<file path="config.mk">
export PLATFORM = asap7
export DESIGN_NAME = csr_counter_arbiter
export DESIGN_NICKNAME = d
export VERILOG_FILES = /design/src/rtl/csr_counter_arbiter_pkg.sv /design/src/rtl/csr_counter_arbiter.sv
export SDC_FILE = /design/constraint.sdc
export NUM_CORES = 1
export LEC_CHECK = 0
export BUFFER_PORTS_ARGS = -buffer_cell BUFx2_ASAP7_75t_R
export CAP_MARGIN = 20
export CORE_MARGIN = 1.5
export CORE_UTILIZATION = 35
export CORNER = BC
export DETAILED_ROUTE_END_ITERATION = 10
export GPL_ROUTABILITY_DRIVEN = 0
export PLACE_DENSITY_LB_ADDON = 0.08
export SLEW_MARGIN = 10
export SYNTH_ARGS = -nofsm -noshare
export SYNTH_HDL_FRONTEND = slang
export SYNTH_SLANG_ARGS = --single-unit
</file>
<file path="constraint.sdc">
# times in ps, capacitances in fF
create_clock -name clk -period 290 [get_ports clk]
set_clock_uncertainty 20 [all_clocks]
set_input_delay 58 -clock clk [delete_from_list [all_inputs] [get_ports clk]]
set_output_delay 58 -clock clk [all_outputs]
set_load 10 [all_outputs]
</file>
<file path="src/rtl/csr_counter_arbiter_pkg.sv">
// Shared definitions for the CSR counter read-port arbiter: counter op encodings
// (common with csrFile), debug counter selects and the debug read FSM states.
package csr_counter_arbiter_pkg;

  // Counter read op encodings, shared with csrFile.csrOp.
  localparam logic [1:0] CSR_CYCLE_LOW    = 2'd0;
  localparam logic [1:0] CSR_CYCLE_HIGH   = 2'd1;
  localparam logic [1:0] CSR_INSTRET_LOW  = 2'd2;
  localparam logic [1:0] CSR_INSTRET_HIGH = 2'd3;

  // Debug counter select values.
  localparam logic DBG_SEL_INSTRET = 1'b0;
  localparam logic DBG_SEL_CYCLE   = 1'b1;

  typedef enum logic [2:0] {
    StIdle,
    StRdHi1,
    StRdLo,
    StRdHi2,
    StResp
  } dbg_rd_state_e;

  // Op for the high or low half of the debug-selected counter.
  function automatic logic [1:0] dbg_op(input logic sel, input logic high);
    if (sel == DBG_SEL_CYCLE) begin
      return high ? CSR_CYCLE_HIGH : CSR_CYCLE_LOW;
    end
    return high ? CSR_INSTRET_HIGH : CSR_INSTRET_LOW;
  endfunction

endpackage

</file>
<file path="src/rtl/csr_counter_arbiter.sv">
// Arbitrates the single csrFile counter read port between EX-stage CSR reads
// (absolute priority, combinational pass-through) and a debug port that returns a
// coherent 64-bit counter value using a high/low/high read with bounded retry.
module csr_counter_arbiter
  import csr_counter_arbiter_pkg::*;
#(
  parameter int unsigned MAX_RETRY = 3
) (
  input  logic        clk,
  input  logic        rst_n,
  // EX-stage CSR path
  input  logic        cpu_csr_req,
  input  logic [1:0]  cpu_csr_op,
  output logic [31:0] cpu_csr_rdata,
  // Debug request/response
  input  logic        dbg_req_valid,
  output logic        dbg_req_ready,
  input  logic        dbg_req_sel,
  output logic        dbg_rsp_valid,
  input  logic        dbg_rsp_ready,
  output logic [63:0] dbg_rsp_data,
  output logic        dbg_rsp_err,
  // csrFile read port
  output logic        csr_enable,
  output logic [1:0]  csr_op,
  input  logic [31:0] csr_rdata
);

  // A zero retry budget still needs a one-bit counter to stay legal.
  localparam int unsigned RetryW = (MAX_RETRY > 0) ? $clog2(MAX_RETRY + 1) : 1;
  localparam logic [RetryW-1:0] RetryMax = RetryW'(MAX_RETRY);

  dbg_rd_state_e     state_q;
  logic              sel_q;
  logic [RetryW-1:0] retry_q;
  logic [31:0]       hi1_q;
  logic [31:0]       lo_q;
  logic [63:0]       rsp_data_q;
  logic              rsp_err_q;
  logic              rsp_valid_q;
  logic              dbg_rd;

  // Port mux: CPU always wins; otherwise the debug FSM drives the half it needs.
  always_comb begin
    dbg_rd        = 1'b0;
    csr_op        = 2'd0;
    cpu_csr_rdata = cpu_csr_req ? csr_rdata : 32'd0;
    dbg_req_ready = (state_q == StIdle);
    unique case (state_q)
      StRdHi1, StRdHi2: begin
        dbg_rd = 1'b1;
        csr_op = dbg_op(sel_q, 1'b1);
      end
      StRdLo: begin
        dbg_rd = 1'b1;
        csr_op = dbg_op(sel_q, 1'b0);
      end
      default: ;
    endcase
    if (cpu_csr_req) begin
      csr_op = cpu_csr_op;
    end
    csr_enable = cpu_csr_req | dbg_rd;
  end

  assign dbg_rsp_valid = rsp_valid_q;
  assign dbg_rsp_data  = rsp_data_q;
  assign dbg_rsp_err   = rsp_err_q;

  // Debug read FSM with data latches; every RD_* state freezes while the CPU owns the port.
  always_ff @(posedge clk or negedge rst_n) begin
    if (!rst_n) begin
      state_q     <= StIdle;
      sel_q       <= DBG_SEL_INSTRET;
      retry_q     <= '0;
      hi1_q       <= 32'd0;
      lo_q        <= 32'd0;
      rsp_data_q  <= 64'd0;
      rsp_err_q   <= 1'b0;
      rsp_valid_q <= 1'b0;
    end else begin
      unique case (state_q)
        StIdle: begin
          if (dbg_req_valid) begin
            sel_q   <= dbg_req_sel;
            retry_q <= '0;
            state_q <= StRdHi1;
          end
        end
        StRdHi1: begin
          if (!cpu_csr_req) begin
            hi1_q   <= csr_rdata;
            state_q <= StRdLo;
          end
        end
        StRdLo: begin
          if (!cpu_csr_req) begin
            lo_q    <= csr_rdata;
            state_q <= StRdHi2;
          end
        end
        StRdHi2: begin
          if (!cpu_csr_req) begin
            if (csr_rdata == hi1_q) begin
              rsp_data_q  <= {hi1_q, lo_q};
              rsp_err_q   <= 1'b0;
              rsp_valid_q <= 1'b1;
              state_q     <= StResp;
            end else if (retry_q != RetryMax) begin
              // Torn read: the fresh high word becomes the reference for the re-read.
              retry_q <= retry_q + RetryW'(1);
              hi1_q   <= csr_rdata;
              state_q <= StRdLo;
            end else begin
              rsp_data_q  <= {csr_rdata, lo_q};
              rsp_err_q   <= 1'b1;
              rsp_valid_q <= 1'b1;
              state_q     <= StResp;
            end
          end
        end
        StResp: begin
          if (dbg_rsp_ready) begin
            rsp_valid_q <= 1'b0;
            state_q     <= StIdle;
          end
        end
        default: state_q <= StIdle;
      endcase
    end
  end

endmodule

</file>
==> qor.yml, run 1 <==
slew_viol_final: 0
clock_path_buffers: 2
root_buffer: "BUFx4"
worst_pin_slew_ps: 150
path_max_fanout: 7
reg2reg_slack_ps: 17
coreArea_sq_um: 427
critPathCapture: "csr_op[0]"
cp-end-kind: "output port"
critical_path_class: "reg2out"
grt_max_degree: 68
die_w_microns: 23.8
routedLengthm2_microns: 1860
drv_cap: 0
rsz0062_at_grt: "no"
startpoint: "state_q[0]"
synth_seq_cells: 136
synth-main-ff-cell: "DFFASRHQNx1"
min_path_type: "in2reg"
period_minus_slack_ps: 280
maxSlewHeadroom: 0.533
routed_wl_microns: 4710
power_uw: 5590
timing.final.crit_share: 0.966
cts_buffers: 17
yosys.cell_types.count: 28
arrival_ps: 202
netlist_instances: 1224
die_area_sq_um: 568
dp_hpwl_microns: 3260
r2r-end: "dbg_rsp_data[24]"
highest_layer: "M5"
num_vias: 12900
netlist_area_sq_um: 152
hold_depth: 4
async_flop_share: 1.00
avgSynthCellArea_sq_um: 0.124
wl_per_cell_microns: 2.84
die_h_microns: 23.8
grt_pass1_wl_microns: 6900
io-pin-count: 142
final-hold-violation-count: 0
p_per_area_nw_per_um2: 31400
via_per_inst: 7.81
yosysWarnings: 1
required_ps: 212
area_delta_synth_final_pct: 17.0
cts_tree: "done"
htreeDepth: 4
fin_ws_ps: 9.81
grt_overflow_total: 0
fin_nets: 1530
p_leak_uw: 0.0926
drive_above_1_share: 0.319
fin_tns_setup_ps: 0
numClockSinks: 136
rows: 76
startpoint_type: "flip-flop"
setup_viol: 0
grt_pass1_vias: 11200
vdd.ir_drop.worst_mv: 7.18
portBuffers: 141
grt_usage: 0.0986
drtIter0Drc: 336
antenna_cells: 0
wl_m4_microns: 308
firstDrtPassIters: 4
ant_nets: 0
rr_worst_depth: 6
drc: 0
max_freq_ghz: 3.57
r2r-start: "hi1_q[5]"
synth-seq-area-share: 0.340
wl_m3_microns: 2410
dp_slack_ps: 7.42
clk_pin_slew_ps: 13
clk_latency_ps: 65
status: "finished, final reports clean"
initial_utilization: 0.356
==> flip-flops by register name, indices dropped and copies added, names as in the netlist <==
register,cells
dbg_rsp_err,1
lo_q,32
state_q,3
retry_q,2
sel_q,1
dbg_rsp_valid,1
hi1_q,32
dbg_rsp_data,64
==> critical path, cell delays in order (launching register included) <==
cell	delay, ps
DFFASRHQNx1	43
BUFx3	21
OR3x2	30
INVx1	8
AO21x1	13
BUFx4f	19
==> per-layer routing <==
layer	vias up	global-route usage
M1	4687	-
M4	109	0.0203
M5	0	0.0211
M7	-	0
M2	7425	0.230
M3	698	0.206
M6	0	0
==> cells in the mapped netlist, drive strengths merged, types with 35 or more instances <==
cell type	n	area [sq um]
AND2	35	3.06
AND3	35	3.06
AND4	50	5.10
AO21	102	8.92
BUF	127	10.6
DFFASRHQN	136	51.6
INV	170	7.45
NAND2	133	11.7
NOR2	35	3.06
OA211	130	15.2
OR3	99	8.66
OR4	64	6.53
==> area by class of cell <==
class / instances / area, sq um
Timing Repair Buffer: 239 / 20.3
Clock buffer: 19 / 3.78
Sequential cell: 136 / 51.6
Multi-Input combinational cell: 790 / 82.2
Fill cell: 2299 / 249
Tie cell: 136 / 5.95
Clock inverter: 13 / 1.95
Inverter: 170 / 7.46
Tap cell: 152 / 4.43
==> stage by stage <==
step	hold slack (ps)	area [sq um]	utilization	std cells
floorplan	20.1	158	-	1359
global placement	22.0	171	0.400	1611
detailed placement	22.5	171	0.400	1611
CTS	0.831	177	0.415	1650
global route	2.07	178	0.416	1655
finish	5.23	178	0.416	1655
==> cells in the final DEF, fill, tap and decap left out, drive strengths merged, types with 50 or more instances in the layout <==
cell / n
AND4: 50
AO21: 102
BUF: 258
DFFASRHQN: 136
INV: 180
NAND2: 133
OA211: 130
OR3: 99
OR4: 64
TIEHI: 136
==> worst min-delay path by stage <==
| stage | start | endpoint |
|---|---|---|
| finish | dbg_rsp_ready | state_q[2] |
| global route | dbg_rsp_ready | state_q[2] |
| CTS | dbg_rsp_ready | state_q[2] |
| detailed placement | retry_q[1] | retry_q[1] |
| global placement | retry_q[1] | retry_q[1] |
| floorplan | retry_q[1] | retry_q[1] |
==> where the power goes <==
part	internal (uW)	leakage (uW)	total, uW	switching [uW]
combinational	1520	0.0730	3420	1900
sequential	1080	0.0150	1410	336
clock	399	0.00463	749	351
total	3000	0.0926	5590	2590
==> repair_timing <==
action                     4_1_cts  5_1_grt
setup buffers                    1        5
hold buffers                     6        0
resized for setup                3        2
hold endpoints to repair        29        0
pin swaps                        1        0
setup endpoints to repair        2        2
==> cell families after synthesis <==
| logic type | synth area share |
|---|---|
| flip-flops | 0.340 |
| AND/OR/NAND/NOR | 0.273 |
| other | 0.000288 |
| buffers and inverters | 0.119 |
| AO/OA/AOI/OAI | 0.234 |
| XOR/XNOR | 0.0338 |
No activity file was read; power rests on OpenSTA's default activity.
==> run 2, diff against run 1 <==
CORE_MARGIN = unset   (was 1.5)
==> run 2 against run 1 <==
Compared with the run above:
- cell area fell by 0.40%
- via count hardly changed
- sequential cell count did not move
- largest power group unchanged
- wire length shrank 1.0%
- total power is 0.81% lower
- maximum frequency is 0.17% higher
- utilization shrank 0.17 points
==> qor.yml, run 2 (synthesis gave the netlist of run 1 again) <==
root_buffer: "BUFx4"
critPathBufInv: 3
hold_depth: 4
min_to: "state_q[2]"
fin_ws_ps: 10.3
grt_usage: 0.106
drive_above_1_share: 0.321
maxSlewHeadroom: 0.603
max_freq_ghz: 3.58
grt_max_degree: 68
path_max_fanout: 8
largest_reg_flops: 64
cp-end-kind: "output port"
status: "finished, final reports clean"
coreArea_sq_um: 427
clk_pin_slew_ps: 12
startpoint_type: "flip-flop"
drv_cap: 0
cts_tree: "done"
rsz0062_at_grt: "no"
ant_nets: 0
rows: 76
grtUsagem2: 0.244
period_minus_slack_ps: 280
setup_viol: 0
vdd.ir_drop.worst_mv: 7.36
multiInputGateArea_sq_um: 82.2
io-pin-count: 142
grt_pass1_vias: 11400
timing.final.crit_share: 0.965
num_vias: 12900
critPathMaxStageDelay_ps: 43
cts_buffers: 17
reg2reg_slack_ps: 18
grt-busiest-layer: "M2"
seqCellArea_sq_um: 51.6
worstHoldStart: "dbg_rsp_ready"
die_w_microns: 22.8
final-hold-violation-count: 0
cp_top_family: "buffers and inverters"
clock_path_buffers: 2
slew_viol_final: 0
drtIter0Drc: 411
die_h_microns: 22.8
min_path_type: "in2reg"
critical_path_class: "reg2out"
worst_pin_slew_ps: 127
firstDrtPassIters: 4
numClockSinks: 136
clk_latency_ps: 66
required_ps: 212
initial_utilization: 0.356
rr_worst_depth: 6
dp_slack_ps: 3.17
area_delta_synth_final_pct: 16.6
p_leak_uw: 0.0926
antenna_cells: 0
crit_slowest_cell: "DFFASRHQNx1"
nFillCells: 2321
arrival_ps: 202
r2r-start: "hi1_q[6]"
die_area_sq_um: 521
grt_overflow_total: 0
routed_wl_microns: 4660
portBuffers: 141
final_cell_mix: "168 x INVx1, 144 x BUFx2, 136 x DFFASRHQNx1, 136 x TIEHIx1, 132 x NAND2x1"
grt_pass1_wl_microns: 6880
r2r-end: "retry_q[0]"
dp_hpwl_microns: 3200
grt_util_m4: 0.0235
wl_per_cell_microns: 2.81
fin_nets: 1533
via_per_inst: 7.80
htreeDepth: 4
drc: 0
m3_usage: 0.226
fin_tns_setup_ps: 0
cp_cell_sequence: "BUFx3, OR3x2, INVx1, AO21x1, BUFx6f"
p_per_area_nw_per_um2: 31300
final_common_cell: "INVx1"
run 2: cell types whose count changed in the layout (fill, tap and decap cells not counted), sizes merged:
cell	change
BUF	+4
CKINVDC	-3
INV	+2
run 2: worst max-delay path by stage:
| stage | start | endpoint | slack, ps | cells after the start |
|---|---|---|---|---|
| 6_report | state_q[0] | csr_op[0] | 10 | 5 |
| 5_1_grt | state_q[0] | csr_op[1] | 0.05 | 5 |
| 4_1_cts | state_q[0] | csr_op[0] | 0.6 | 5 |
| 3_5_place_dp | csr_rdata[25] | retry_q[0] | 3 | 7 |
| 3_3_place_gp | csr_rdata[25] | retry_q[0] | 3 | 7 |
| 2_1_floorplan | cpu_csr_req | cpu_csr_rdata[10] | 33 | 5 |
run 2: area by class of cell:
cell class / instances / share of cell area
multi-input cells: 790 / 0.465
flip-flops and latches: 136 / 0.291
repair buffers: 242 / 0.115
inverters: 170 / 0.0422
tie cells: 136 / 0.0336
well taps: 152 / 0.0251
clock buffers: 20 / 0.0218
clock inverters: 12 / 0.00626
run 2: metal layers:
layer | up-vias | wire (microns) | part of all wire
M7 | - | 0 | 0
M6 | 0 | 0 | 0
M5 | 0 | 87 | 0.019
M4 | 108 | 308 | 0.066
M3 | 697 | 2420 | 0.52
M2 | 7431 | 1840 | 0.39
M1 | 4693 | - | -
run 2: worst reg2reg max path, stage by stage (launching register included):
cell         delay, ps
DFFASRHQNx1         55
XOR2x2              32
AND4x1              25
AND4x2              48
BUFx3               31
AND4x1              27
AO211x2             18
run 2: power by group:
part / switching [uW] / total [uW] / internal, uW
combinational: 1890 / 3400 / 1500
sequential: 335 / 1410 / 1080
clock: 335 / 732 / 397
run 2: repair_timing:
item	CTS	global route
resized for setup	1	5
gates cloned	0	0
hold endpoints to repair	20	0
setup endpoints to repair	1	2
setup buffers	1	3
pin swaps	1	1
hold buffers	6	0
run 2: stage by stage:
stage               cells  instance area [sq um]  total power, uW  utilization  hold slack (ps)
floorplan            1359                    158             4340            -             20.1
global placement     1616                    171             4770        0.401             21.4
finish               1658                    177             5540        0.415             6.33
detailed placement   1616                    171             4780        0.401             22.0
global route         1658                    177             5740        0.415             3.74
CTS                  1655                    177             5530        0.414             3.45
==> run 3, diff against run 2 <==
SETUP_SLACK_MARGIN = 40.0   (was unset)
==> run 3 against run 2 <==
Compared with the run above:
- sequential share of layout area is 1.8 points lower
- cell area is 6.6% higher
- global-route usage is 0.45 points higher
- clock power is 11% higher
- via count is 4.1% higher
- worst setup slack better by 7.7 ps
- critical endpoint unchanged
- utilization is 2.7 points higher
- maximum frequency is 2.8% higher
==> qor.yml, run 3 (synthesis gave the netlist of run 1 again) <==
fin_tns_setup_ps: 0
rsz0062_at_grt: "yes"
finalNonFillerCells: 1711
cts_tree: "done"
drv_cap: 0
final_core_util: 0.442
grt_pass1_wl_microns: 7100
dp_hpwl_microns: 3120
clk_latency_ps: 66
via_per_inst: 7.86
io-pin-count: 142
arrival_ps: 194
routedLengthm2_microns: 1930
coreArea_sq_um: 427
status: "finished, final reports clean"
setup_viol: 0
required_ps: 212
fin_ws_ps: 18.0
cp_cell_sequence: "BUFx3, OR3x1, INVx2, AO21x2, BUFx6f"
clk_pin_slew_ps: 12
grt_max_degree: 65
max_freq_ghz: 3.68
die_h_microns: 22.8
clock_path_buffers: 2
drive_above_1_share: 0.348
antenna_cells: 0
min_path_type: "in2async"
die_area_sq_um: 521
htreeDepth: 4
area_delta_synth_final_pct: 24.2
wl_m4_microns: 415
dp_slack_ps: 15.4
cts_buffers: 17
p_per_area_nw_per_um2: 30900
final_cell_mix: "166 x INVx1, 143 x BUFx2, 136 x DFFASRHQNx1, 136 x TIEHIx1, 131 x NAND2x1"
critical_path_class: "reg2out"
path_max_fanout: 4
firstDrtPassIters: 4
rows: 76
portBuffers: 141
ant_nets: 0
slew_viol_final: 0
place_inst: 1608
numClockSinks: 136
initial_utilization: 0.356
final-hold-violation-count: 0
period_minus_slack_ps: 272
final_common_cell: "INVx1"
wl_per_cell_microns: 2.88
vdd.ir_drop.worst_mv: 7.74
critPathMaxStageDelay_ps: 43
grt_overflow_total: 0
root_buffer: "BUFx4"
fin_nets: 1587
timing.final.crit_share: 0.938
worst_pin_slew_ps: 133
drtIter0Drc: 386
num_vias: 13500
cp-end-kind: "output port"
die_w_microns: 22.8
startpoint_type: "flip-flop"
grt_pass1_vias: 11500
wl_m3_microns: 2490
drc: 0
largest_reg_flops: 64
p_leak_uw: 0.111
crit_slowest_cell: "DFFASRHQNx1"
grt_usage: 0.110
routed_wl_microns: 4930
maxSlewHeadroom: 0.584
## run 3: worst max-delay path, delay by kind of cell, from the launching register on
kind,cells,cell delay (ps)
buffers and inverters,3,45
AOI/OAI and AO/OA,1,14
and+or+nand+nor,1,24
DFF,1,43
## run 3: metal layers
| metal | vias to the layer above | global-route usage | part of all wire |
|---|---|---|---|
| M1 | 4800 | - | - |
| M2 | 7692 | 0.261 | 0.39 |
| M3 | 852 | 0.227 | 0.50 |
| M4 | 112 | 0.0271 | 0.084 |
| M5 | 0 | 0.0197 | 0.019 |
| M6 | 0 | 0 | 0 |
| M7 | - | 0 | 0 |
## run 3: final cells by class
type | count | area, sq um
Clock inverter | 4 | 0.306
Timing Repair Buffer | 296 | 31.1
Inverter | 170 | 7.49
Multi-Input combinational cell | 790 | 82.5
Tie cell | 136 | 5.95
Tap cell | 152 | 4.43
Sequential cell | 136 | 51.6
Fill cell | 2303 | 238
Clock buffer | 27 | 5.25
## run 3: repair_timing
| item | CTS | global route |
|---|---|---|
| pin swaps | 11 | 29 |
| gates resized for setup | 98 | 44 |
| hold buffers | 7 | 0 |
| setup buffers | 22 | 17 |
| endpoints found under the hold margin | 40 | 0 |
| gates cloned | 20 | 6 |
| endpoints found under the setup margin | 106 | 130 |
## run 3: through the flow
step,power (uW),area [sq um],hold slack [ps]
finish,5830,189,3.62
global route,6020,189,1.37
CTS,5730,185,1.10
detailed placement,4770,170,22.1
global placement,4770,170,22.3
floorplan,4340,158,20.1
## run 3: worst paths after layout
check,startpoint,endpoint,slack (ps),cells past startpoint
min in group clk,csr_rdata[31],lo_q[31],7,3
worst min-delay path,rst_n,hi1_q[18],4,2
max in group asynchronous,rst_n,lo_q[23],169,3
worst max-delay path,state_q[0],csr_op[0],18,5
worst max register to register,hi1_q[12],dbg_rsp_data[26],20,7
worst min register to register,retry_q[1],retry_q[1],22,1
## run 3: where the power goes
group	internal (uW)	leakage, uW	switching, uW
Combinational	1660	0.0909	1960
Sequential	1080	0.0150	322
Clock	507	0.00514	302
